The PDK used here is ASAP7 with modified .lib files: the timing, capacitance and power values were changed, while the .lef, .gds and wire RC files are unchanged. All results below are for the modified .lib, and differ from what the original PDK gives.

===== src/rtl/branch_predictor_pkg.sv =====
// ============================================================================
// Module      : branch_predictor_pkg
// Description : Shared counter encodings and defaults for the branch predictor.
// Revision    : 1.0 - initial release
// ============================================================================
`default_nettype none

package branch_predictor_pkg;

    localparam int          c_ENTRIES_DEFAULT = 16;

    localparam logic [1:0]  c_CTR_SN    = 2'b00;
    localparam logic [1:0]  c_CTR_WN    = 2'b01;
    localparam logic [1:0]  c_CTR_WT    = 2'b10;
    localparam logic [1:0]  c_CTR_ST    = 2'b11;

    localparam logic [1:0]  c_CTR_RESET = c_CTR_WN;
    localparam logic [1:0]  c_CTR_ALLOC = c_CTR_WT;

    function automatic logic [31:0] seq_pc(input logic [31:0] pc);
        return pc + 32'd4;
    endfunction

endpackage

`default_nettype wire


===== src/rtl/branch_predictor_sat_counter2.sv =====
// ============================================================================
// Module      : sat_counter2
// Description : 2-bit saturating direction counter, next-state only.
// Revision    : 1.0 - initial release
// ============================================================================
`default_nettype none

module sat_counter2
    import branch_predictor_pkg::*;
(
    input  logic [1:0] cur,
    input  logic       taken,
    output logic [1:0] next
);

    always_comb begin
        next = cur;
        if (taken) begin
            if (cur != c_CTR_ST) next = cur + 2'b01;
        end else begin
            if (cur != c_CTR_SN) next = cur - 2'b01;
        end
    end

endmodule

`default_nettype wire


===== src/rtl/branch_predictor.sv =====
// ============================================================================
// Module      : branch_predictor
// Description : Direct-mapped BTB with 2-bit counters, zero-latency lookup.
// Revision    : 1.0 - initial release
// ============================================================================
`default_nettype none

module branch_predictor
    import branch_predictor_pkg::*;
#(
    parameter int ENTRIES = c_ENTRIES_DEFAULT
) (
    input  logic        clk,
    input  logic        rst,
    input  logic [31:0] pred_pc,
    output logic        pred_taken,
    output logic [31:0] pred_target,
    input  logic        upd_valid,
    input  logic [31:0] upd_pc,
    input  logic        upd_taken,
    input  logic [31:0] upd_target,
    input  logic        upd_pred_taken,
    input  logic [31:0] upd_pred_target,
    output logic        mispredict,
    output logic [31:0] branch_cnt,
    output logic [31:0] mispred_cnt
);

    localparam int IB = $clog2(ENTRIES);
    localparam int TW = 30 - IB;

    logic [ENTRIES-1:0] r_valid;
    logic [TW-1:0]      r_tag    [ENTRIES];
    logic [31:0]        r_target [ENTRIES];
    logic [1:0]         r_ctr    [ENTRIES];
    logic [31:0]        r_branch_cnt;
    logic [31:0]        r_mispred_cnt;

    logic [IB-1:0]      w_pidx;
    logic [TW-1:0]      w_ptag;
    logic               w_phit;
    logic [IB-1:0]      w_uidx;
    logic [TW-1:0]      w_utag;
    logic               w_uhit;
    logic [1:0]         w_ctr_next;

    // Lookup reads only registered state, so a same-cycle update is not visible.
    assign w_pidx      = pred_pc[IB+1:2];
    assign w_ptag      = pred_pc[31:IB+2];
    assign w_phit      = r_valid[w_pidx] && (r_tag[w_pidx] == w_ptag);
    assign pred_taken  = w_phit && r_ctr[w_pidx][1];
    assign pred_target = pred_taken ? r_target[w_pidx] : seq_pc(pred_pc);

    assign w_uidx      = upd_pc[IB+1:2];
    assign w_utag      = upd_pc[31:IB+2];
    assign w_uhit      = r_valid[w_uidx] && (r_tag[w_uidx] == w_utag);

    assign mispredict  = upd_valid &&
                         ((upd_taken != upd_pred_taken) ||
                          (upd_taken && (upd_target != upd_pred_target)));

    assign branch_cnt  = r_branch_cnt;
    assign mispred_cnt = r_mispred_cnt;

    sat_counter2 u_sat_counter2 (
        .cur   (r_ctr[w_uidx]),
        .taken (upd_taken),
        .next  (w_ctr_next)
    );

    always_ff @(posedge clk) begin
        if (rst) begin
            r_valid       <= '0;
            r_branch_cnt  <= '0;
            r_mispred_cnt <= '0;
            for (int i = 0; i < ENTRIES; i++) begin
                r_ctr[i] <= c_CTR_RESET;
            end
        end else if (upd_valid) begin
            r_branch_cnt <= r_branch_cnt + 32'd1;
            if (mispredict) r_mispred_cnt <= r_mispred_cnt + 32'd1;
            if (w_uhit) begin
                r_ctr[w_uidx] <= w_ctr_next;
            end else if (upd_taken) begin
                r_valid[w_uidx] <= 1'b1;
                r_ctr[w_uidx]   <= c_CTR_ALLOC;
            end
        end
    end

    // Tag/target carry no reset; valid bits gate their use.
    always_ff @(posedge clk) begin
        if (!rst && upd_valid && upd_taken) begin
            r_tag[w_uidx]    <= w_utag;
            r_target[w_uidx] <= upd_target;
        end
    end

endmodule

`default_nettype wire


===== config.mk =====
export PLATFORM = asap7
export DESIGN_NAME = branch_predictor
export DESIGN_NICKNAME = d
export VERILOG_FILES = /design/src/rtl/branch_predictor_pkg.sv /design/src/rtl/branch_predictor_sat_counter2.sv /design/src/rtl/branch_predictor.sv
export SDC_FILE = /design/constraint.sdc
export NUM_CORES = 1
export LEC_CHECK = 0
export ABC_AREA = 1
export BUFFER_PORTS_ARGS = -buffer_cell BUFx2_ASAP7_75t_R
export CAP_MARGIN = 40
export CORE_ASPECT_RATIO = 1.25
export CORE_MARGIN = 1
export CORE_UTILIZATION = 55
export CORNER = WC
export CTS_BUF_LIST = BUFx2_ASAP7_75t_R
export DETAILED_ROUTE_END_ITERATION = 10
export PLACE_DENSITY = 0.83
export SLEW_MARGIN = 5
export SYNTH_ARGS = -nofsm -noshare
export SYNTH_HDL_FRONTEND = slang
export SYNTH_SLANG_ARGS = --single-unit
export TNS_END_PERCENT = 50
export WC_NLDM_LIB_FILES = /design/modified/asap7sc7p5t_AO_RVT_SS_nldm_211120.lib /design/modified/asap7sc7p5t_INVBUF_RVT_SS_nldm_220122.lib /design/modified/asap7sc7p5t_OA_RVT_SS_nldm_211120.lib /design/modified/asap7sc7p5t_SIMPLE_RVT_SS_nldm_211120.lib /design/modified/asap7sc7p5t_SEQ_RVT_SS_nldm_220123.lib

===== constraint.sdc =====
# times in ps, capacitances in fF
create_clock -name clk -period 450 [get_ports clk]
set_input_delay 45 -clock clk [delete_from_list [all_inputs] [get_ports clk]]
set_output_delay 45 -clock clk [all_outputs]
set_load 1 [all_outputs]

===== asap7_excerpts/config.mk =====
# From asap7/config.mk (excerpt)
# A value set with ?= is a default, which the design's own settings replace.
export DONT_USE_CELLS          = *x1p*_ASAP7* *xp*_ASAP7*
export DONT_USE_CELLS          += SDF* ICG*
export PLACE_DENSITY ?= 0.60
export MIN_ROUTING_LAYER       ?= M2
export MIN_CLK_ROUTING_LAYER   ?= M4
export MAX_ROUTING_LAYER       ?= M7

===== asap7_excerpts/tech.lef =====
# From asap7/lef/asap7_tech_1x_201209.lef (excerpt)
LAYER M1
  TYPE ROUTING ;
  DIRECTION VERTICAL ;
  PITCH 0.036 ;
  WIDTH 0.018 ;
END M1
LAYER M2
  TYPE ROUTING ;
  DIRECTION HORIZONTAL ;
  WIDTH 0.018 ;
  PITCH 0.045 0.036 ;
END M2
LAYER M3
  TYPE ROUTING ;
  DIRECTION VERTICAL ;
  PITCH 0.036 ;
  WIDTH 0.018 ;
END M3
LAYER M4
  TYPE ROUTING ;
  DIRECTION HORIZONTAL ;
  PITCH 0.048 ;
  WIDTH 0.024 ;
END M4
LAYER M5
  TYPE ROUTING ;
  DIRECTION VERTICAL ;
  PITCH 0.048 ;
  WIDTH 0.024 ;
END M5
LAYER M6
  TYPE ROUTING ;
  DIRECTION HORIZONTAL ;
  PITCH 0.064 ;
  WIDTH 0.032 ;
END M6
LAYER M7
  TYPE ROUTING ;
  DIRECTION VERTICAL ;
  PITCH 0.064 ;
  WIDTH 0.032 ;
  TYPE ROUTING ;
  DIRECTION VERTICAL ;
END M7
# From asap7/lef/asap7sc7p5t_28_R_1x_220121a.lef (excerpt)
SITE asap7sc7p5t
  CLASS CORE ;
  SIZE 0.054 BY 0.270 ;
END asap7sc7p5t

===== asap7_excerpts/setRC.tcl =====
# From asap7/setRC.tcl (excerpt)
# Resistance in kohm and capacitance in fF, per um of wire. Final timing uses extracted values instead.
set_layer_rc -layer M2 -resistance 4.62311E-02 -capacitance 1.84542E-01
set_layer_rc -layer M3 -resistance 3.63251E-02 -capacitance 1.53955E-01
set_layer_rc -layer M4 -resistance 2.03083E-02 -capacitance 1.89434E-01
set_layer_rc -layer M5 -resistance 1.93005E-02 -capacitance 1.71593E-01
set_layer_rc -layer M6 -resistance 1.18619E-02 -capacitance 1.76146E-01
set_layer_rc -layer M7 -resistance 1.25311E-02 -capacitance 1.47030E-01
set_wire_rc -signal -resistance 3.23151E-02 -capacitance 1.73323E-01
set_wire_rc -clock -resistance 5.13971E-02 -capacitance 1.44549E-01

===== asap7_excerpts/modified/cells.lib =====
/* modified .lib: these are not the original PDK's values */
/* Excerpt of the modified library that the flow read. It holds, for a selection of cell families,
   the type with the most total area after synthesis (run 1). It also covers part of the worst setup
   path after layout (run 1). Some of that path's arcs have their delay table, with only the index
   points near the path's slews and loads. Further tables are examples, with their first few index
   points only. Units and nominal conditions, the same in each file, are given once. Other cells,
   attributes and tables are omitted. */
/* /design/modified/asap7sc7p5t_AO_RVT_SS_nldm_211120.lib (modified) */
library (asap7sc7p5t_AO_RVT_SS_nldm_211120) {
  delay_model : table_lookup;
  capacitive_load_unit (1,ff);
  leakage_power_unit : "1pW";
  time_unit : "1ps";
  voltage_unit : "1V";
  nom_voltage : 0.63;
  lu_table_template (delay_template_7x7_x1) {
    variable_1 : input_net_transition;
    variable_2 : total_output_net_capacitance;
  }
  cell (AO21x1_ASAP7_75t_R) {
    area : 0.08748;
    leakage_power () {
      value : 989.253;
    }
    pin (Y) {
      direction : output;
      function : "(A1 * A2) + (B)";
      timing () {
        related_pin : "A1";
        timing_sense : positive_unate;
        timing_type : combinational;
        cell_rise (delay_template_7x7_x1) {
          index_1 ("10, 20, 40");
          index_2 ("0.72, 1.44, 2.88");
          values ( \
            "23.9807, 28.8381, 37.7807", \
            "26.2386, 31.0643, 40.0099", \
            "30.2878, 35.1739, 44.1615" \
          );
        }
      }
    }
    pin (A1) {
      direction : input;
      capacitance : 0.463055;
      rise_capacitance : 0.463055;
      fall_capacitance : 0.456354;
    }
    pin (A2) {
      direction : input;
      capacitance : 0.475427;
      rise_capacitance : 0.475213;
      fall_capacitance : 0.475427;
    }
    pin (B) {
      direction : input;
      capacitance : 0.476227;
      rise_capacitance : 0.472807;
      fall_capacitance : 0.476227;
    }
  }
}
/* /design/modified/asap7sc7p5t_INVBUF_RVT_SS_nldm_220122.lib (modified) */
library (asap7sc7p5t_INVBUF_RVT_SS_nldm_211120) {
  lu_table_template (delay_template_7x7_x1) {
    variable_1 : input_net_transition;
    variable_2 : total_output_net_capacitance;
  }
  power_lut_template (power_template_7x7_x1) {
    variable_1 : input_transition_time;
    variable_2 : total_output_net_capacitance;
  }
  cell (BUFx2_ASAP7_75t_R) {
    area : 0.0729;
    leakage_power () {
      value : 2319.66;
    }
    pin (Y) {
      direction : output;
      function : "A";
      internal_power () {
        related_pin : "A";
        rise_power (power_template_7x7_x1) {
          index_1 ("5, 10, 20");
          index_2 ("1.44, 2.88, 5.76");
          values ( \
            "0.157474, 0.164647, 0.17026", \
            "0.155297, 0.162229, 0.167902", \
            "0.150507, 0.156382, 0.162371" \
          );
        }
      }
    }
    pin (A) {
      direction : input;
      capacitance : 0.47611;
      rise_capacitance : 0.47611;
      fall_capacitance : 0.475992;
    }
  }
  cell (BUFx6f_ASAP7_75t_R) {
    area : 0.1458;
    pin (Y) {
      direction : output;
      function : "A";
      timing () {
        related_pin : "A";
        timing_sense : positive_unate;
        timing_type : combinational;
        cell_rise (delay_template_7x7_x1) {
          index_1 ("10, 20, 40, 80");
          index_2 ("2.88, 5.76, 11.52, 23.04, 46.08");
          values ( \
            "15.9291, 18.6643, 23.396, 32.4349, 50.1569", \
            "18.5241, 21.191, 25.9222, 34.9414, 52.6855", \
            "23.2023, 25.8522, 30.6516, 39.6644, 57.3906", \
            "29.7939, 32.5819, 37.4494, 46.4975, 64.2605" \
          );
        }
      }
    }
    pin (A) {
      direction : input;
      capacitance : 1.05209;
      rise_capacitance : 1.05209;
      fall_capacitance : 1.05094;
    }
  }
  cell (INVx1_ASAP7_75t_R) {
    area : 0.04374;
    leakage_power () {
      value : 487.939;
    }
    pin (Y) {
      direction : output;
      function : "!A";
      timing () {
        related_pin : "A";
        timing_sense : negative_unate;
        timing_type : combinational;
        cell_fall (delay_template_7x7_x1) {
          index_1 ("10, 20, 40");
          index_2 ("0.72, 1.44, 2.88");
          values ( \
            "6.92657, 9.29775, 14.1529", \
            "9.1917, 11.9116, 16.7385", \
            "12.3944, 16.2381, 22.0277" \
          );
        }
      }
    }
    pin (A) {
      direction : input;
      capacitance : 0.590341;
      rise_capacitance : 0.590341;
      fall_capacitance : 0.589674;
    }
  }
}
/* /design/modified/asap7sc7p5t_OA_RVT_SS_nldm_211120.lib (modified) */
library (asap7sc7p5t_OA_RVT_SS_nldm_211120) {
  lu_table_template (delay_template_7x7_x1) {
    variable_1 : input_net_transition;
    variable_2 : total_output_net_capacitance;
  }
  power_lut_template (power_template_7x7_x1) {
    variable_1 : input_transition_time;
    variable_2 : total_output_net_capacitance;
  }
  cell (OAI21x1_ASAP7_75t_R) {
    area : 0.11664;
    leakage_power () {
      value : 2061.95;
    }
    pin (Y) {
      direction : output;
      function : "(!A1 * !A2) + (!B)";
      timing () {
        related_pin : "A1";
        timing_sense : negative_unate;
        timing_type : combinational;
        cell_fall (delay_template_7x7_x1) {
          index_1 ("10, 20");
          index_2 ("0.72, 1.44, 2.88");
          values ( \
            "7.71546, 9.81536, 13.9172", \
            "9.22541, 11.4691, 15.5887" \
          );
        }
      }
      internal_power () {
        related_pin : "B";
        when : "(!A1 * A2)";
        rise_power (power_template_7x7_x1) {
          index_1 ("5, 10");
          index_2 ("0.72, 1.44");
          values ( \
            "0.403485, 0.408534", \
            "0.396313, 0.401351" \
          );
        }
      }
    }
    pin (A1) {
      direction : input;
      capacitance : 0.81231;
      rise_capacitance : 0.81231;
      fall_capacitance : 0.804599;
    }
    pin (A2) {
      direction : input;
      capacitance : 0.69075;
      rise_capacitance : 0.69075;
      fall_capacitance : 0.689274;
    }
    pin (B) {
      direction : input;
      capacitance : 0.922372;
      rise_capacitance : 0.921646;
      fall_capacitance : 0.922372;
    }
  }
}
/* /design/modified/asap7sc7p5t_SIMPLE_RVT_SS_nldm_211120.lib (modified) */
library (asap7sc7p5t_SIMPLE_RVT_SS_nldm_211120) {
  lu_table_template (delay_template_7x7_x1) {
    variable_1 : input_net_transition;
    variable_2 : total_output_net_capacitance;
  }
  cell (AND3x1_ASAP7_75t_R) {
    area : 0.08748;
    leakage_power () {
      value : 1447.49;
    }
    pin (Y) {
      direction : output;
      function : "(A * B * C)";
      timing () {
        related_pin : "A";
        timing_sense : positive_unate;
        timing_type : combinational;
        cell_rise (delay_template_7x7_x1) {
          index_1 ("5, 10, 20");
          index_2 ("0.72, 1.44");
          values ( \
            "24.9195, 29.4527", \
            "25.8601, 30.3666", \
            "28.0163, 32.536" \
          );
        }
      }
    }
    pin (A) {
      direction : input;
      capacitance : 0.532208;
      rise_capacitance : 0.530635;
      fall_capacitance : 0.532208;
    }
    pin (B) {
      direction : input;
      capacitance : 0.495799;
      rise_capacitance : 0.495799;
      fall_capacitance : 0.486924;
    }
    pin (C) {
      direction : input;
      capacitance : 0.495033;
      rise_capacitance : 0.495033;
      fall_capacitance : 0.484443;
    }
  }
  cell (NAND2x1_ASAP7_75t_R) {
    area : 0.08748;
    leakage_power () {
      value : 866.915;
    }
    pin (Y) {
      direction : output;
      function : "(!A) + (!B)";
      timing () {
        related_pin : "A";
        timing_sense : negative_unate;
        timing_type : combinational;
        cell_fall (delay_template_7x7_x1) {
          index_1 ("40, 80");
          index_2 ("1.44, 2.88, 5.76");
          values ( \
            "20.4108, 27.0355, 38.766", \
            "26.1588, 34.2898, 47.8726" \
          );
        }
      }
    }
    pin (A) {
      direction : input;
      capacitance : 0.712172;
      rise_capacitance : 0.712172;
      fall_capacitance : 0.687163;
    }
    pin (B) {
      direction : input;
      capacitance : 0.711822;
      rise_capacitance : 0.711751;
      fall_capacitance : 0.711822;
    }
  }
  cell (NOR2x1_ASAP7_75t_R) {
    area : 0.08748;
    leakage_power () {
      value : 1298.43;
    }
    pin (Y) {
      direction : output;
      function : "(!A * !B)";
      timing () {
        related_pin : "B";
        timing_sense : negative_unate;
        timing_type : combinational;
        cell_fall (delay_template_7x7_x1) {
          index_1 ("20, 40");
          index_2 ("0.72, 1.44");
          values ( \
            "13.1404, 16.3888", \
            "17.508, 21.9314" \
          );
        }
      }
    }
    pin (A) {
      direction : input;
      capacitance : 0.78037;
      rise_capacitance : 0.757866;
      fall_capacitance : 0.78037;
    }
    pin (B) {
      direction : input;
      capacitance : 0.793193;
      rise_capacitance : 0.793193;
      fall_capacitance : 0.791763;
    }
  }
  cell (OR3x1_ASAP7_75t_R) {
    area : 0.08748;
    leakage_power () {
      value : 1237.79;
    }
    pin (Y) {
      direction : output;
      function : "(A) + (B) + (C)";
      timing () {
        related_pin : "A";
        timing_sense : positive_unate;
        timing_type : combinational;
        cell_rise (delay_template_7x7_x1) {
          index_1 ("5, 10, 20");
          index_2 ("0.72, 1.44, 2.88");
          values ( \
            "12.7055, 15.9243, 22.0921", \
            "13.8574, 17.092, 23.2888", \
            "16.1544, 19.3719, 25.4983" \
          );
        }
      }
    }
    pin (A) {
      direction : input;
      capacitance : 0.406392;
      rise_capacitance : 0.406392;
      fall_capacitance : 0.405845;
    }
    pin (B) {
      direction : input;
      capacitance : 0.378068;
      rise_capacitance : 0.373189;
      fall_capacitance : 0.378068;
    }
    pin (C) {
      direction : input;
      capacitance : 0.378454;
      rise_capacitance : 0.371843;
      fall_capacitance : 0.378454;
    }
  }
  cell (XOR2x2_ASAP7_75t_R) {
    area : 0.16038;
    leakage_power () {
      value : 2929.46;
    }
    pin (Y) {
      direction : output;
      function : "(A * !B) + (!A * B)";
      timing () {
        related_pin : "A";
        timing_sense : positive_unate;
        timing_type : combinational;
        when : "!B";
        cell_rise (delay_template_7x7_x1) {
          index_1 ("5, 10");
          index_2 ("1.44, 2.88, 5.76");
          values ( \
            "22.6776, 26.8692, 34.0913", \
            "23.6776, 27.8602, 35.0772" \
          );
        }
      }
    }
    pin (A) {
      direction : input;
      capacitance : 0.703222;
      rise_capacitance : 0.650311;
      fall_capacitance : 0.703222;
    }
    pin (B) {
      direction : input;
      capacitance : 0.747959;
      rise_capacitance : 0.747959;
      fall_capacitance : 0.741316;
    }
  }
}
/* /design/modified/asap7sc7p5t_SEQ_RVT_SS_nldm_220123.lib (modified) */
library (asap7sc7p5t_SEQ_RVT_SS_nldm_220123) {
  lu_table_template (delay_template_7x7) {
    variable_1 : input_net_transition;
    variable_2 : total_output_net_capacitance;
  }
  power_lut_template (passive_power_template_7x1) {
    variable_1 : input_transition_time;
  }
  cell (DFFHQNx1_ASAP7_75t_R) {
    area : 0.2916;
    leakage_power () {
      value : 4029.75;
    }
    pin (QN) {
      direction : output;
      function : "IQN";
      timing () {
        related_pin : "CLK";
        timing_sense : non_unate;
        timing_type : rising_edge;
        cell_fall (delay_template_7x7) {
          index_1 ("10, 20, 40, 80");
          index_2 ("0.72, 1.44");
          values ( \
            "41.7462, 46.6455", \
            "43.8812, 48.7806", \
            "47.9119, 52.8088", \
            "54.1891, 59.0808" \
          );
        }
      }
    }
    pin (CLK) {
      direction : input;
      capacitance : 0.46897;
      rise_capacitance : 0.468895;
      fall_capacitance : 0.46897;
      internal_power () {
        when : "(!D * !QN)";
        fall_power (passive_power_template_7x1) {
          index_1 ("5, 10, 20");
          values ( \
            "0.52351, 0.521071, 0.516318" \
          );
        }
      }
    }
    pin (D) {
      direction : input;
      capacitance : 0.550962;
      rise_capacitance : 0.550962;
      fall_capacitance : 0.54459;
    }
    ff (IQN,IQNN) {
      clocked_on : "CLK";
      next_state : "!D";
    }
  }
}

Results with the modified .lib:
Word level (Yosys, flattened, before mapping)
Memory sizes are Yosys's and may differ from the RTL's.
Cells that the tools add are included.
- equal/unequal tests: 5
- muxes and demuxes: 27
- bitwise operators: 3
- reduce and logical (&&, ||, !) cells: 14
- $lt $le $gt $ge: 3
- add/sub/neg operators: 5
- operators with widths (cell ; number):
    adder 32 x 1 -> 32 bit, second input constant ; 2
    equality test 26 bit ; 2
    adder 32 x 3 -> 32 bit, second input constant ; 1
    2-to-1 mux 32 bit ; 1
    != test 32 bit ; 1
    2-to-1 mux 1 bit ; 17
    OR 16 bit ; 1
    < comparator 4 x 5 -> 1 bit, second input constant ; 2
    2-to-1 mux 2 bit ; 5
    binary-select mux 1 bit (select 4 bit) ; 2
    logical AND 1 bit ; 8
    demux 1 bit (select 4 bit) ; 1
    greater-or-equal comparator 4 x 1 -> 1 bit, second input constant ; 1
    2-to-1 mux 4 bit ; 1
    AND reduction 3 bit ; 1
    adder 2 x 1 -> 2 bit, second input constant ; 1
    != test 2 bit, second input constant ; 1
    AND reduction 2 bit ; 1
    nonzero test 2 bit ; 1
    OR reduction 2 bit ; 1
    subtractor 2 x 1 -> 2 bit, second input constant ; 1
    logical NOT 1 bit ; 1
    logical OR 1 bit ; 1
    != test 1 bit ; 1
    other kinds (2) ; 2
- register bits after elaboration: 80
- memories: 3
- RAM bits: 960
- memory list (memory ; depth ; width ; read ports ; clocked after Yosys merged registers in ; write ports ; RTL line ; text):
    r_target ; 16 ; 32 ; 1 ; 0 ; 1 ; branch_predictor.sv:34 ; logic [31:0] r_target [ENTRIES];
    r_tag ; 16 ; 26 ; 2 ; 0 ; 1 ; branch_predictor.sv:33 ; logic [TW-1:0] r_tag [ENTRIES];
    r_ctr ; 16 ; 2 ; 2 ; 0 ; 16 ; branch_predictor.sv:35 ; logic [1:0] r_ctr [ENTRIES];

Logic depth before layout (Yosys ltp)
Gate-level depths: netlist (run 1).
- depth in word-level cells: 10
- depth in mapped cells: 22
- depth with buffers taken out: 18

By module
Synthesis (run 1) repeated with hierarchy kept, for this count alone.
- cells, all modules: 7548
- area total of the unflattened synthesis: 889.263 µm²
- by module, submodules not included (module ; area an instance (µm²) ; times used ; cells each):
    branch_predictor ; 888.695 ; 1 ; 7543
    sat_counter2 ; 0.569 ; 1 ; 5

Worst setup path before layout (run 1)
No wires, ideal clock.
- kind: input to output
- start point: in pred_pc[4]
- end point: out pred_target[28]
- arrival time: 374.5 ps
- required time: 405.0 ps
- path buffers: 3
- slack: 30.5 ps
- stages: 14
- path through: BUFx3 -> INVx2 -> BUFx2 -> BUFx2 -> NOR2x1 -> AND4x2 -> NAND2x1 -> OR3x1 -> OR3x1 -> OR3x1 -> NOR2x1 -> XOR2x1 -> OAI21x1 -> OAI21x1
- longest elaborated chain between the ends: 5
- elaborated cells between the ends (all ways): 10
- ends and longest elaborated chain (item ; RTL line ; text):
    from (decl) ; branch_predictor.sv:15 ; input logic [31:0] pred_pc,
    memory read (16 x 26 bit) / binary-select mux 1 bit (select 4 bit) (equally long branches) ; - ;
    equality test 26 bit / 2-to-1 mux 1 bit (equally long branches) ; branch_predictor.sv:50 ; assign w_phit = r_valid[w_pidx] && (r_tag[w_pidx] == w_ptag);
    logical AND 1 bit ; branch_predictor.sv:50 ;
    logical AND 1 bit ; branch_predictor.sv:51 ; assign pred_taken = w_phit && r_ctr[w_pidx][1];
    2-to-1 mux 32 bit * ; branch_predictor.sv:52 ; assign pred_target = pred_taken ? r_target[w_pidx] : seq_pc(pred_pc);
    to (decl) ; branch_predictor.sv:17 ; output logic [31:0] pred_target,
Mark *: on every way between the ends. The rest lies on a longest branch, timed or not. The select of a mux whose other input is x is not followed.

Use of the excerpt's cells after synthesis (run 1)
- instances and area (library cell ; number ; total area (µm²)):
    DFFHQNx1 ; 1040 ; 303.264
    BUFx2 ; 1085 ; 79.096
    OAI21x1 ; 644 ; 75.116
    NAND2x1 ; 830 ; 72.608
    NOR2x1 ; 621 ; 54.325
    AO21x1 ; 464 ; 40.591
    AND3x1 ; 368 ; 32.193
    INVx1 ; 692 ; 30.268
    OR3x1 ; 98 ; 8.573
    XOR2x2 ; 51 ; 8.179
    BUFx6f ; 31 ; 4.520
    other types (32) ; 1578 ; 185.458
    all cells ; 7502 ; 894.191

Worst setup path after layout (run 1), arc by arc
Extracted parasitics: loads include the wires, and delays are computed at the effective capacitance, not at the whole load.
- kind: register to output
- launch clock arrival: 173.6 ps
- arcs (library cell ; timing arc ; transitions ; input wire delay (ps) ; input slew (ps) ; output load (fF) ; arc delay (ps)):
    DFFHQNx1 ; CLK -> QN ; rise -> fall ; 0.0 ; 29.0 ; 1.21 ; 49.0
    INVx1 ; A -> Y ; fall -> rise ; 0.1 ; 21.7 ; 1.43 ; 14.1
    AO21x1 ; A1 -> Y ; rise -> rise ; 0.1 ; 18.2 ; 0.85 ; 26.7
    INVx1 ; A -> Y ; rise -> fall ; 0.1 ; 17.8 ; 1.03 ; 9.8
    OAI21x1 ; B -> Y ; fall -> rise ; 0.1 ; 10.4 ; 0.84 ; 6.7
    OAI21x1 ; A2 -> Y ; rise -> fall ; 0.1 ; 18.1 ; 1.09 ; 10.3
    OAI22x1 ; B1 -> Y ; fall -> rise ; 0.1 ; 17.0 ; 3.63 ; 24.8
    NAND2x1 ; A -> Y ; rise -> fall ; 1.1 ; 45.7 ; 1.44 ; 21.2
    NAND2x1 ; A -> Y ; fall -> rise ; 0.1 ; 24.2 ; 0.90 ; 20.9
    NOR2x1 ; B -> Y ; rise -> fall ; 0.1 ; 22.9 ; 0.83 ; 14.3
    NAND2x1 ; A -> Y ; fall -> rise ; 0.1 ; 14.8 ; 2.16 ; 25.4
    NOR3x2 ; A -> Y ; rise -> fall ; 0.1 ; 37.7 ; 4.04 ; 25.7
    NAND2x2 ; B -> Y ; fall -> rise ; 0.4 ; 31.8 ; 1.93 ; 20.8
    BUFx6f ; A -> Y ; rise -> rise ; 0.1 ; 22.7 ; 12.27 ; 24.1
    BUFx6f ; A -> Y ; rise -> rise ; 5.9 ; 32.7 ; 5.14 ; 23.4
    OAI21x1 ; A1 -> Y ; rise -> fall ; 0.5 ; 13.8 ; 0.90 ; 8.8
    INVx1 ; A -> Y ; fall -> rise ; 0.1 ; 12.7 ; 1.44 ; 11.9
    BUFx3 ; A -> Y ; rise -> rise ; 0.3 ; 17.4 ; 1.36 ; 18.4
- arrival time: 539.4 ps
- required time: 405.0 ps
- slack: -134.4 ps

Results with the modified .lib:
==> results of run 1 <==
[stage by stage]
step | cell area [sq um] | util, % | TNS, ps | std cells
floorplan | 894 | - | 0 | 7502
global placement | 878 | 54.4 | -1746 | 7387
detailed placement | 878 | 54.4 | -1908 | 7387
CTS | 935 | 57.9 | -4300 | 8136
global route | 939 | 58.2 | -5555 | 8184
finish | 939 | 58.2 | -4146 | 8184
[state kept, by name, indices dropped and copies added (netlist names)]
name and count:
branch_cnt 32, r_tag 416, r_ctr 32, r_target 512
mispred_cnt 32, r_valid 16
[timing repair]
item / 4_1_cts / 5_1_grt
gates cloned: 3 / 0
resized for setup: 53 / 10
hold buffers: 395 / 39
endpoints found under the setup margin: 33 / 50
endpoints found under the hold margin: 1040 / 284
setup buffers: 28 / 9
pin swaps: 24 / 13
[worst min-delay path, stage by stage]
cell and delay [ps]:
BUFx2 16, BUFx2 18, BUFx2 18, BUFx2 23, BUFx2 20, BUFx2 32
OA21x2 26
[area by class of cell]
class | instances | area, sq um
Inverter | 727 | 33.2
Clock buffer | 285 | 20.8
Clock inverter | 38 | 2.46
Timing Repair Buffer | 1131 | 99.6
Tap cell | 416 | 12.1
Sequential cell | 1040 | 303
Fill cell | 7631 | 675
Multi-Input combinational cell | 4547 | 468
[power by group]
group	total [W]	switching, W	internal [W]
clock network	0.00141	0.000827	0.000581
logic	0.00153	0.000575	0.000945
registers	0.00320	0.000185	0.00301
total	0.00614	0.00159	0.00454
[cells by family (layout without fill, tap and decap cells)]
group                  after synthesis  after routing  share of synthesized area [%]
XOR/XNOR                            85             85                           1.53
AND/OR/NAND/NOR                   2132           2132                           21.5
AO/OA/AOI/OAI                     2330           2330                           29.2
flip-flops                        1040           1040                           33.9
buffers and inverters             1915           2181                           13.9
[final timing paths]
check        cells past startpoint  slack [ps]             from              end
max                             17        -134     r_tag[7][13]  pred_target[31]
min reg2reg                      1          45  r_target[7][26]  r_target[7][26]
min                              7          23        upd_pc[9]      r_tag[2][3]
max reg2reg                     20           7     r_tag[9][16]     r_ctr[10][1]
[layer usage]
layer	GRT usage, %	up-vias
M2	33.8	36200
M7	0.0706	-
M3	32.5	6593
M4	7.87	938
M1	-	24500
M6	0.114	4
M5	4.94	52
[cells in the final DEF (no fill, tap or decap), types with 85 or more instances in the layout]
cell	n
DFFHQNx1	1040
BUFx2	914
NAND2x1	827
OA21x2	695
INVx1	672
OAI21x1	644
NOR2x1	620
AO21x1	464
AND3x1	368
BUFx3	346
OA22x2	233
BUFx6f	149
OAI22x1	116
OR3x1	98
OA211x2	85
==> metrics.txt, run 1 <==
wire per inst=between 3 and 4 um; ANT cells=0; global placer's final weighted congestion=0.670; vias in the first global route=between 60000 and 70000; clk buf depth=3; failing checks=setup timing; area leader, netlist=DFFHQNx1; Max stage delay cell, worst path=DFFHQNx1; count of final max-slew check failures=0; top-area cell type share of the netlist area=around 34%; Hold Vio Cnt, Final=0; total CTS buffers=roughly 190; fin crit period=around 600 ps; largest net degree at the start of global routing=between 100 and 150; Finish-stage setup viols=33; Synthesized Nets=approximately 7600; Final Cycle Share=130%; worst hold path type=primary input to flop; crit end category=output port; top sig layer=M7; post-route clock skew=29.8 ps; post-synth cell types=43; slew of the pin with the lowest slew margin=269 ps; CTS tree=done; worst setup margin=-134 ps; Synth Warn #=1; crit path buf inv count=6; DR WL M3=about 12 mm; htree depth=4; die area=about 1800 sq um; Via Count=68200; pre-CTS WS=-59.9 ps; most frequent cell after synthesis=BUFx2; drt pass-1 iters=5; list of most frequent post-synthesis cells=BUFx2 (1085), DFFHQNx1 (1040), NAND2x1 (830); Post-Route WL=about 25 mm; drt via density=between 8 and 9; CTS root buffer=BUFx2; Crit Path Category=flop to output port; synthesis-to-finish area growth=5.01%; share of cells above drive strength 1=about a third; Fmax=between 1500 and 2000 MHz; Mapped Cells=approximately 7500; Die X=about 38 um; Slew headroom=between 15 and 20%; DRT M2 WL=7.07 mm; CP max stage delay=~50 ps; first-pass GRT wire length=between 30 and 40 mm; top cells by area, synth=DFFHQNx1 (34%), BUFx2 (8.8%), OAI21x1 (8.4%); worst-path cell chain=INVx1 > AO21x1 > INVx1 > OAI21x1 > OAI21x1 > OAI22x1 > NAND2x1 > NAND2x1 > NOR2x1 > NAND2x1 > NOR3x2 > NAND2x2 > BUFx6f > BUFx6f > OAI21x1 > INVx1 > BUFx3; critical path's top delay family=simple AND/OR/NAND/NOR gates; Syn Std Cell Area=between 800 and 900 sq um; port bufs=228; GRT Residual Overflow=0; peak supply drop=3.17 mV; minimum hold slack=between 20 and 25 ps; # IOs=approximately 230; arrival time worst endpoint=around 540 ps; Die Ht=between 40 and 50 um; Most used DFF post-synth=DFFHQNx1; asr flop ratio synth=0%; Initial Util=roughly 55%; Sink Count=around 1000; Power, Total=between 0.006 and 0.007 W; worst-skew pair later-pin latency=177 ps; Rows=166; NumNets Final=7772; Clock transition at path regs=roughly 29 ps; P_leak=12300 nW; register area share after synthesis=roughly 34%; syn avg cell area=~0.12 sq um; Global Route Usage Sum=16.2%; worst-path maximum fanout=4; status=complete, but fails checks; Startpoint Class=flop; HPWL after DPL=about 16 mm; Crit path required time=a little over 400 ps; wire length on M4=between 4 and 5 mm; DRT antenna net count=0; DRT iter0 DRCs=1534; PwrDens=approximately 6500 nW/um^2; max-capacitance violation count=0; Seq cells post-synth=1040; unrepaired setup endpoints after global routing=yes; DRC=0; Core Area=1610 sq um
No activity file was read; power rests on OpenSTA's default activity.
==> run 2, diff against run 1 <==
--- a/config.mk
+++ b/config.mk
@@ -12,7 +12,6 @@
 export CORE_MARGIN = 1
 export CORE_UTILIZATION = 55
 export CORNER = WC
-export CTS_BUF_LIST = BUFx2_ASAP7_75t_R
 export DETAILED_ROUTE_END_ITERATION = 10
 export PLACE_DENSITY = 0.83
 export SLEW_MARGIN = 5
Results with the modified .lib:
==> run 2 against run 1 <==
First-iteration DRC count rose by 7.4%. Cell count fell by 7.7%. Design area fell by 2.4%. The run still ends with setup timing unresolved. Critical path depth rose by 2.
==> metrics.txt, run 2 (same netlist as run 1, synthesis figures left out) <==
htree depth=2; Slew headroom=30.2%; Post-Route WL=between 20 and 25 mm; Placement Cell Area=about 880 sq um; most flop-heavy register=r_target; Via Count=~65000; r2r worst-path depth=12; drt pass-1 iters=4; Sink Count=around 1000; P_leak=12200 nW; worst hold path type=primary input to flop; die area=around 1800 sq um; DRT iter0 DRCs=about 1600; Hold Vio Cnt, Final=0; first-pass GRT wire length=34.7 mm; fin crit period=roughly 520 ps; Worst Hold End=r_target[8][12]; count of final max-slew check failures=0; Crit Path Category=primary input to output port; global placer's final weighted congestion=~0.67; Initial Util=a little under three fifths; CTS root buffer=BUFx16f; wire per inst=3.20 um; ANT cells=0; Core Area=about 1600 sq um; worst-path maximum fanout=19; DRT antenna net count=0; clk buf depth=3; vias in the first global route=57700; Die Ht=about 47 um; DRC=0; Final Instance Count excl. Fillers=about 7600; CTS tree=done; Finish-stage setup viols=33; most common cell after layout, fill and taps aside=DFFHQNx1; worst-skew pair later-pin latency=approximately 96 ps; largest net degree at the start of global routing=101; Crit path required time=a little over 400 ps; hold path depth=2; share of cells above drive strength 1=29.4%; Global Route Usage Sum=15.7%; Largest register FFs=between 500 and 600; status=complete, but fails checks; peak supply drop=~4.8 mV; GRT Residual Overflow=0; R2R Setup Slk=around 35 ps; Final Cycle Share=115%; HPWL after DPL=roughly 16 mm; drt via density=about 8.6; Layout fillers=roughly 7500; failing checks=setup timing; slew of the pin with the lowest slew margin=between 200 and 250 ps; max-capacitance violation count=0; most frequent cells in the layout=DFFHQNx1 (1040), NAND2x1 (829), OA21x2 (695), INVx1 (673), OAI21x1 (644); crit end category=output port; worst r2r src=mispred_cnt[0]; Fmax=between 1500 and 2000 MHz; placed cells=between 7000 and 8000; unrepaired setup endpoints after global routing=yes; port bufs=approximately 230; hold wc startpoint=upd_target[12]; PwrDens=approximately 7500 nW/um^2; Clock transition at path regs=between 15 and 20 ps; Top Registers=r_target (512), r_tag (416); NumNets Final=~7200; Rows=166; Die X=approximately 38 um; synthesis-to-finish area growth=2.51%; Startpoint Class=primary input; worst r2r dst=mispred_cnt[27]; # IOs=around 230; post-route clock skew=about 14 ps; worst setup margin=-69.0 ps; fin area=between 900 and 1000 sq um; total CTS buffers=59; arrival time worst endpoint=474 ps
==> run 2: worst max-delay path by stage <==
stage,endpoint,cells past startpoint,start
floorplan,pred_target[28],14,pred_pc[4]
global placement,pred_target[20],18,pred_pc[3]
global route,pred_target[20],16,r_tag[13][5]
detailed placement,pred_target[20],18,pred_pc[3]
finish,pred_target[23],19,pred_pc[3]
CTS,pred_target[23],17,r_tag[13][5]
==> run 2: worst max-delay path, stage by stage <==
cell and delay (ps):
BUFx2 33, NAND2x2 43, BUFx6f 34, OAI21x1 12, AO21x1 33, OAI21x1 12, OAI22x1 15, OR2x2 27
NAND2x1 21, NOR2x1 16, AND2x2 24, NAND2x2 16, NOR2x2 21, INVx3 21, BUFx6f 30, OAI21x1 11
OAI21x1 9, INVx2 8, BUFx3 18
==> run 2: cell type report <==
cell class	count	area, sq um	area share, %
Multi-Input combinational cell	4547	467	51.0
Sequential cell	1040	303	33.1
Inverter	727	33.1	3.61
Timing Repair Buffer	710	67.7	7.38
Clock inverter	28	3.76	0.410
Clock buffer	84	29.5	3.22
Tap cell	416	12.1	1.32
==> run 2: report_power, final <==
part           internal [W]  total [W]  switching (W)
combinational      0.000888    0.00145       0.000553
sequential          0.00303    0.00322       0.000186
clock               0.00134    0.00218       0.000837
==> run 2: timing repair <==
action / in CTS / in global routing
resized for setup: 38 / 1
hold buffers: 39 / 0
pin swaps: 16 / 4
gates cloned: 2 / 0
endpoints found under the hold margin: 384 / 0
setup buffers: 8 / 4
endpoints found under the setup margin: 33 / 33
==> run 2: through the flow <==
stage	setup TNS, ps	setup slack (ps)	hold WS [ps]	total power [W]	util, %
after floorplan	0	30.5	40.6	0.00466	-
after global placement	-1746	-58.1	42.5	0.00467	54.4
after detailed placement	-1908	-59.9	43.5	0.00469	54.4
after CTS	-1931	-65.7	1.28	0.00682	56.8
after global routing	-2216	-74.3	7.27	0.00696	56.8
final	-2066	-69.0	6.31	0.00685	56.8
==> run 2: routing by layer <==
layer  routed length, um  share of wire (%)  global-route usage, %
M7                     5              0.021                 0.0307
M6                    78               0.32                  0.347
M5                   883                3.7                   3.71
M4                  4460                 18                   6.52
M3                 11600                 48                   32.0
M2                  7110                 29                   33.9
==> run 3, diff against run 2 <==
--- a/config.mk
+++ b/config.mk
@@ -5,7 +5,6 @@
 export SDC_FILE = /design/constraint.sdc
 export NUM_CORES = 1
 export LEC_CHECK = 0
-export ABC_AREA = 1
 export BUFFER_PORTS_ARGS = -buffer_cell BUFx2_ASAP7_75t_R
 export CAP_MARGIN = 40
 export CORE_ASPECT_RATIO = 1.25
@@ -14,6 +13,7 @@
 export CORNER = WC
 export DETAILED_ROUTE_END_ITERATION = 10
 export PLACE_DENSITY = 0.83
+export REMOVE_ABC_BUFFERS = 1
 export SLEW_MARGIN = 5
 export SYNTH_ARGS = -nofsm -noshare
 export SYNTH_HDL_FRONTEND = slang
==> constraint.sdc (replaced) <==
# times in ps, capacitances in fF
create_clock -name clk -period 450 [get_ports clk]
set_input_delay 67.5 -clock clk [delete_from_list [all_inputs] [get_ports clk]]
set_output_delay 67.5 -clock clk [all_outputs]
set_load 1 [all_outputs]
Results with the modified .lib:
==> run 3 against run 2 <==
The flow still finishes with violations (setup timing). Worst hold slack gained 15 ps. Clock power about the same. Register-to-register slack got worse by 40 ps. Clock skew down 2.2 ps. Sequential power up 9.6%. Design area increased by 0.78%. First-iteration DRC count grew 5.5%. Total power grew 14%. Worst setup slack got worse by 100 ps. Non-clock buffer count increased by 479. Highest routed layer unchanged.
==> metrics.txt, run 3 <==
Global Route Usage Sum=15.6%; asr flop ratio synth=0%; most frequent cell after synthesis=AO21x1; Sink Count=1040; total CTS buffers=59; fin area=924 sq um; share of cells above drive strength 1=a little under a third; ANT cells=0; port bufs=between 200 and 250; wire per inst=2.80 um; Slew headroom=between 10% and 20%; worst-skew pair later-pin latency=around 93 ps; worst r2r src=r_tag[11][10]; count of final max-slew check failures=0; # IOs=approximately 230; Die X=36.4 um; syn avg cell area=approximately 0.12 sq um; register area share after synthesis=37.3%; worst-path maximum fanout=13; vias in the first global route=56700; NumNets Final=7544; top-area cell type share of the netlist area=a little under two fifths; storage element area=303 sq um; slew of the pin with the lowest slew margin=around 270 ps; DR WL M3=roughly 11 mm; DRT antenna net count=0; Hold Vio Cnt, Final=0; clk buf depth=3; drt via density=roughly 8.1; Fmax=1610 MHz; worst setup margin=-171 ps; P_leak=approximately 12000 nW; Largest register FFs=512; Crit. Startpoint=pred_pc[2]; die area=around 1600 sq um; Mapped Cells=6809; wire length on M4=between 3 and 4 mm; Placement Cell Area=slightly below 900 sq um; synthesis-to-finish area growth=13.5%; post-route clock skew=11.7 ps; Via Count=64000; DRT M2 WL=~6.7 mm; Most used DFF post-synth=DFFHQNx1; Core Area=between 1000 and 1500 sq um; peak supply drop=between 4 and 5 mV; GRT Residual Overflow=0; Startpoint Class=primary input; list of most frequent post-synthesis cells=AO21x1 (1177), DFFHQNx1 (1040), NOR2x1 (966); unrepaired setup endpoints after global routing=yes; Top Registers=r_target (512), r_tag (416); Crit path required time=approximately 380 ps; arrival time worst endpoint=between 500 and 600 ps; status=complete, but fails checks; DRT iter0 DRCs=approximately 1700; most flop-heavy register=r_target; Clock transition at path regs=between 15 and 20 ps; top cells by area, synth=DFFHQNx1 (37%), AO21x1 (13%), NOR2x1 (10%); hold_buf cts=0; worst hold path type=primary input to flop; Multi-input gate area=~440 sq um; Die Ht=45.0 um; failing checks=setup timing; drt pass-1 iters=4; first-pass GRT wire length=32.0 mm; Post-Route WL=approximately 22 mm; Layout fillers=approximately 6900; Finish-stage setup viols=42; Initial Util=a little under three fifths; Synth Warn #=1; area leader, netlist=DFFHQNx1; CTS root buffer=BUFx16f; DRC=0; max-capacitance violation count=0; Seq cells post-synth=1040; most frequent cells in the layout=AO21x1 (1177), DFFHQNx1 (1040), NOR2x1 (966), BUFx3 (781), NAND2x1 (612); crit end category=output port; Crit Path Category=primary input to output port; fin crit period=roughly 620 ps; post-synth cell types=48; htree depth=2; Final Cycle Share=138%; CTS tree=done; Rows=158; largest net degree at the start of global routing=136; global placer's final weighted congestion=~0.64; PwrDens=8450 nW/um^2; HPWL after DPL=approximately 16 mm; hold wc startpoint=upd_target[22]; most common cell after layout, fill and taps aside=AO21x1; minimum hold slack=roughly 22 ps; Syn Std Cell Area=814 sq um
[run 3: cell count changes in the layout (fill, tap and decap cells not counted), moves of 173 or more]
cell	previous run	this run
BUFx3	322	781
AND3x1	368	149
OA21x2	695	124
NOR2x1	620	966
OA22x2	233	3
NAND2x1	829	612
OAI21x1	644	74
OA211x2	85	530
OR3x1	98	271
AO21x1	464	1177
[run 3: report_power, final]
group	internal [W]	switching, W	leakage, nW	total, W
logic	0.00140	0.000699	7350	0.00211
clock network	0.00133	0.000830	828	0.00216
registers	0.00327	0.000256	4280	0.00353
[run 3: worst paths after layout]
path	endpoint	slack [ps]	depth (start not counted)
max	pred_target[0]	-171	15
min	r_target[2][22]	22	2
max reg2reg	r_ctr[3][1]	-5	12
min reg2reg	r_target[3][9]	60	2
[run 3: cell type report]
class                           instances  share of cell area, %
Sequential cell                      1040                   32.8
Multi-Input combinational cell       4536                   47.2
Timing Repair Buffer                 1189                   12.4
Tap cell                              396                   1.25
Inverter                              585                   2.79
Clock buffer                           78                   3.13
Clock inverter                         32                  0.398
[run 3: cell families (layout without fill, tap and decap cells)]
kind of cell	count (synthesis)	count (layout)	share of synthesized area (%)
compound gates	2086	2086	25.9
buf+inv	1233	1884	9.22
fa+ha+maj	2	2	0.0322
xor+xnor	86	86	1.69
flops	1040	1040	37.3
simple gates	2362	2362	25.8
[run 3: metal layers]
metal	share of wire (%)	global-route usage (%)
M2	30	34.1
M3	49	32.9
M4	17	5.12
M5	3.4	3.43
M6	0.14	0.136
M7	0.15	0.196
[run 3: what timing repair did]
action / CTS / global route
setup buffers: 6 / 5
gates cloned: 2 / 5
pin swaps: 28 / 20
endpoints found under the setup margin: 59 / 56
gates resized for setup: 34 / 35
[run 3: metrics by stage]
step	util [%]	setup TNS [ps]	setup slack (ps)	cells	power, W
5_1_grt	63.1	-5710	-180	7856	0.00795
2_1_floorplan	-	-456125	-471	6161	0.00504
4_1_cts	62.8	-5539	-177	7845	0.00777
3_5_place_dp	60.5	-14024	-163	7727	0.00565
3_3_place_gp	60.5	-13137	-159	7726	0.00562
6_report	63.1	-5315	-171	7856	0.00780
[run 3: worst max-delay path: stages]
cell and delay [ps]:
BUFx10 23, BUFx4 46, OR2x2 24, OA211x2 34, AO21x1 30, OR3x1 34, AO33x2 63, NOR3x1 19
AND5x2 42, AND4x2 44, BUFx6f 24, BUFx12f 19, OA21x2 20, AO21x2 22, BUFx3 18
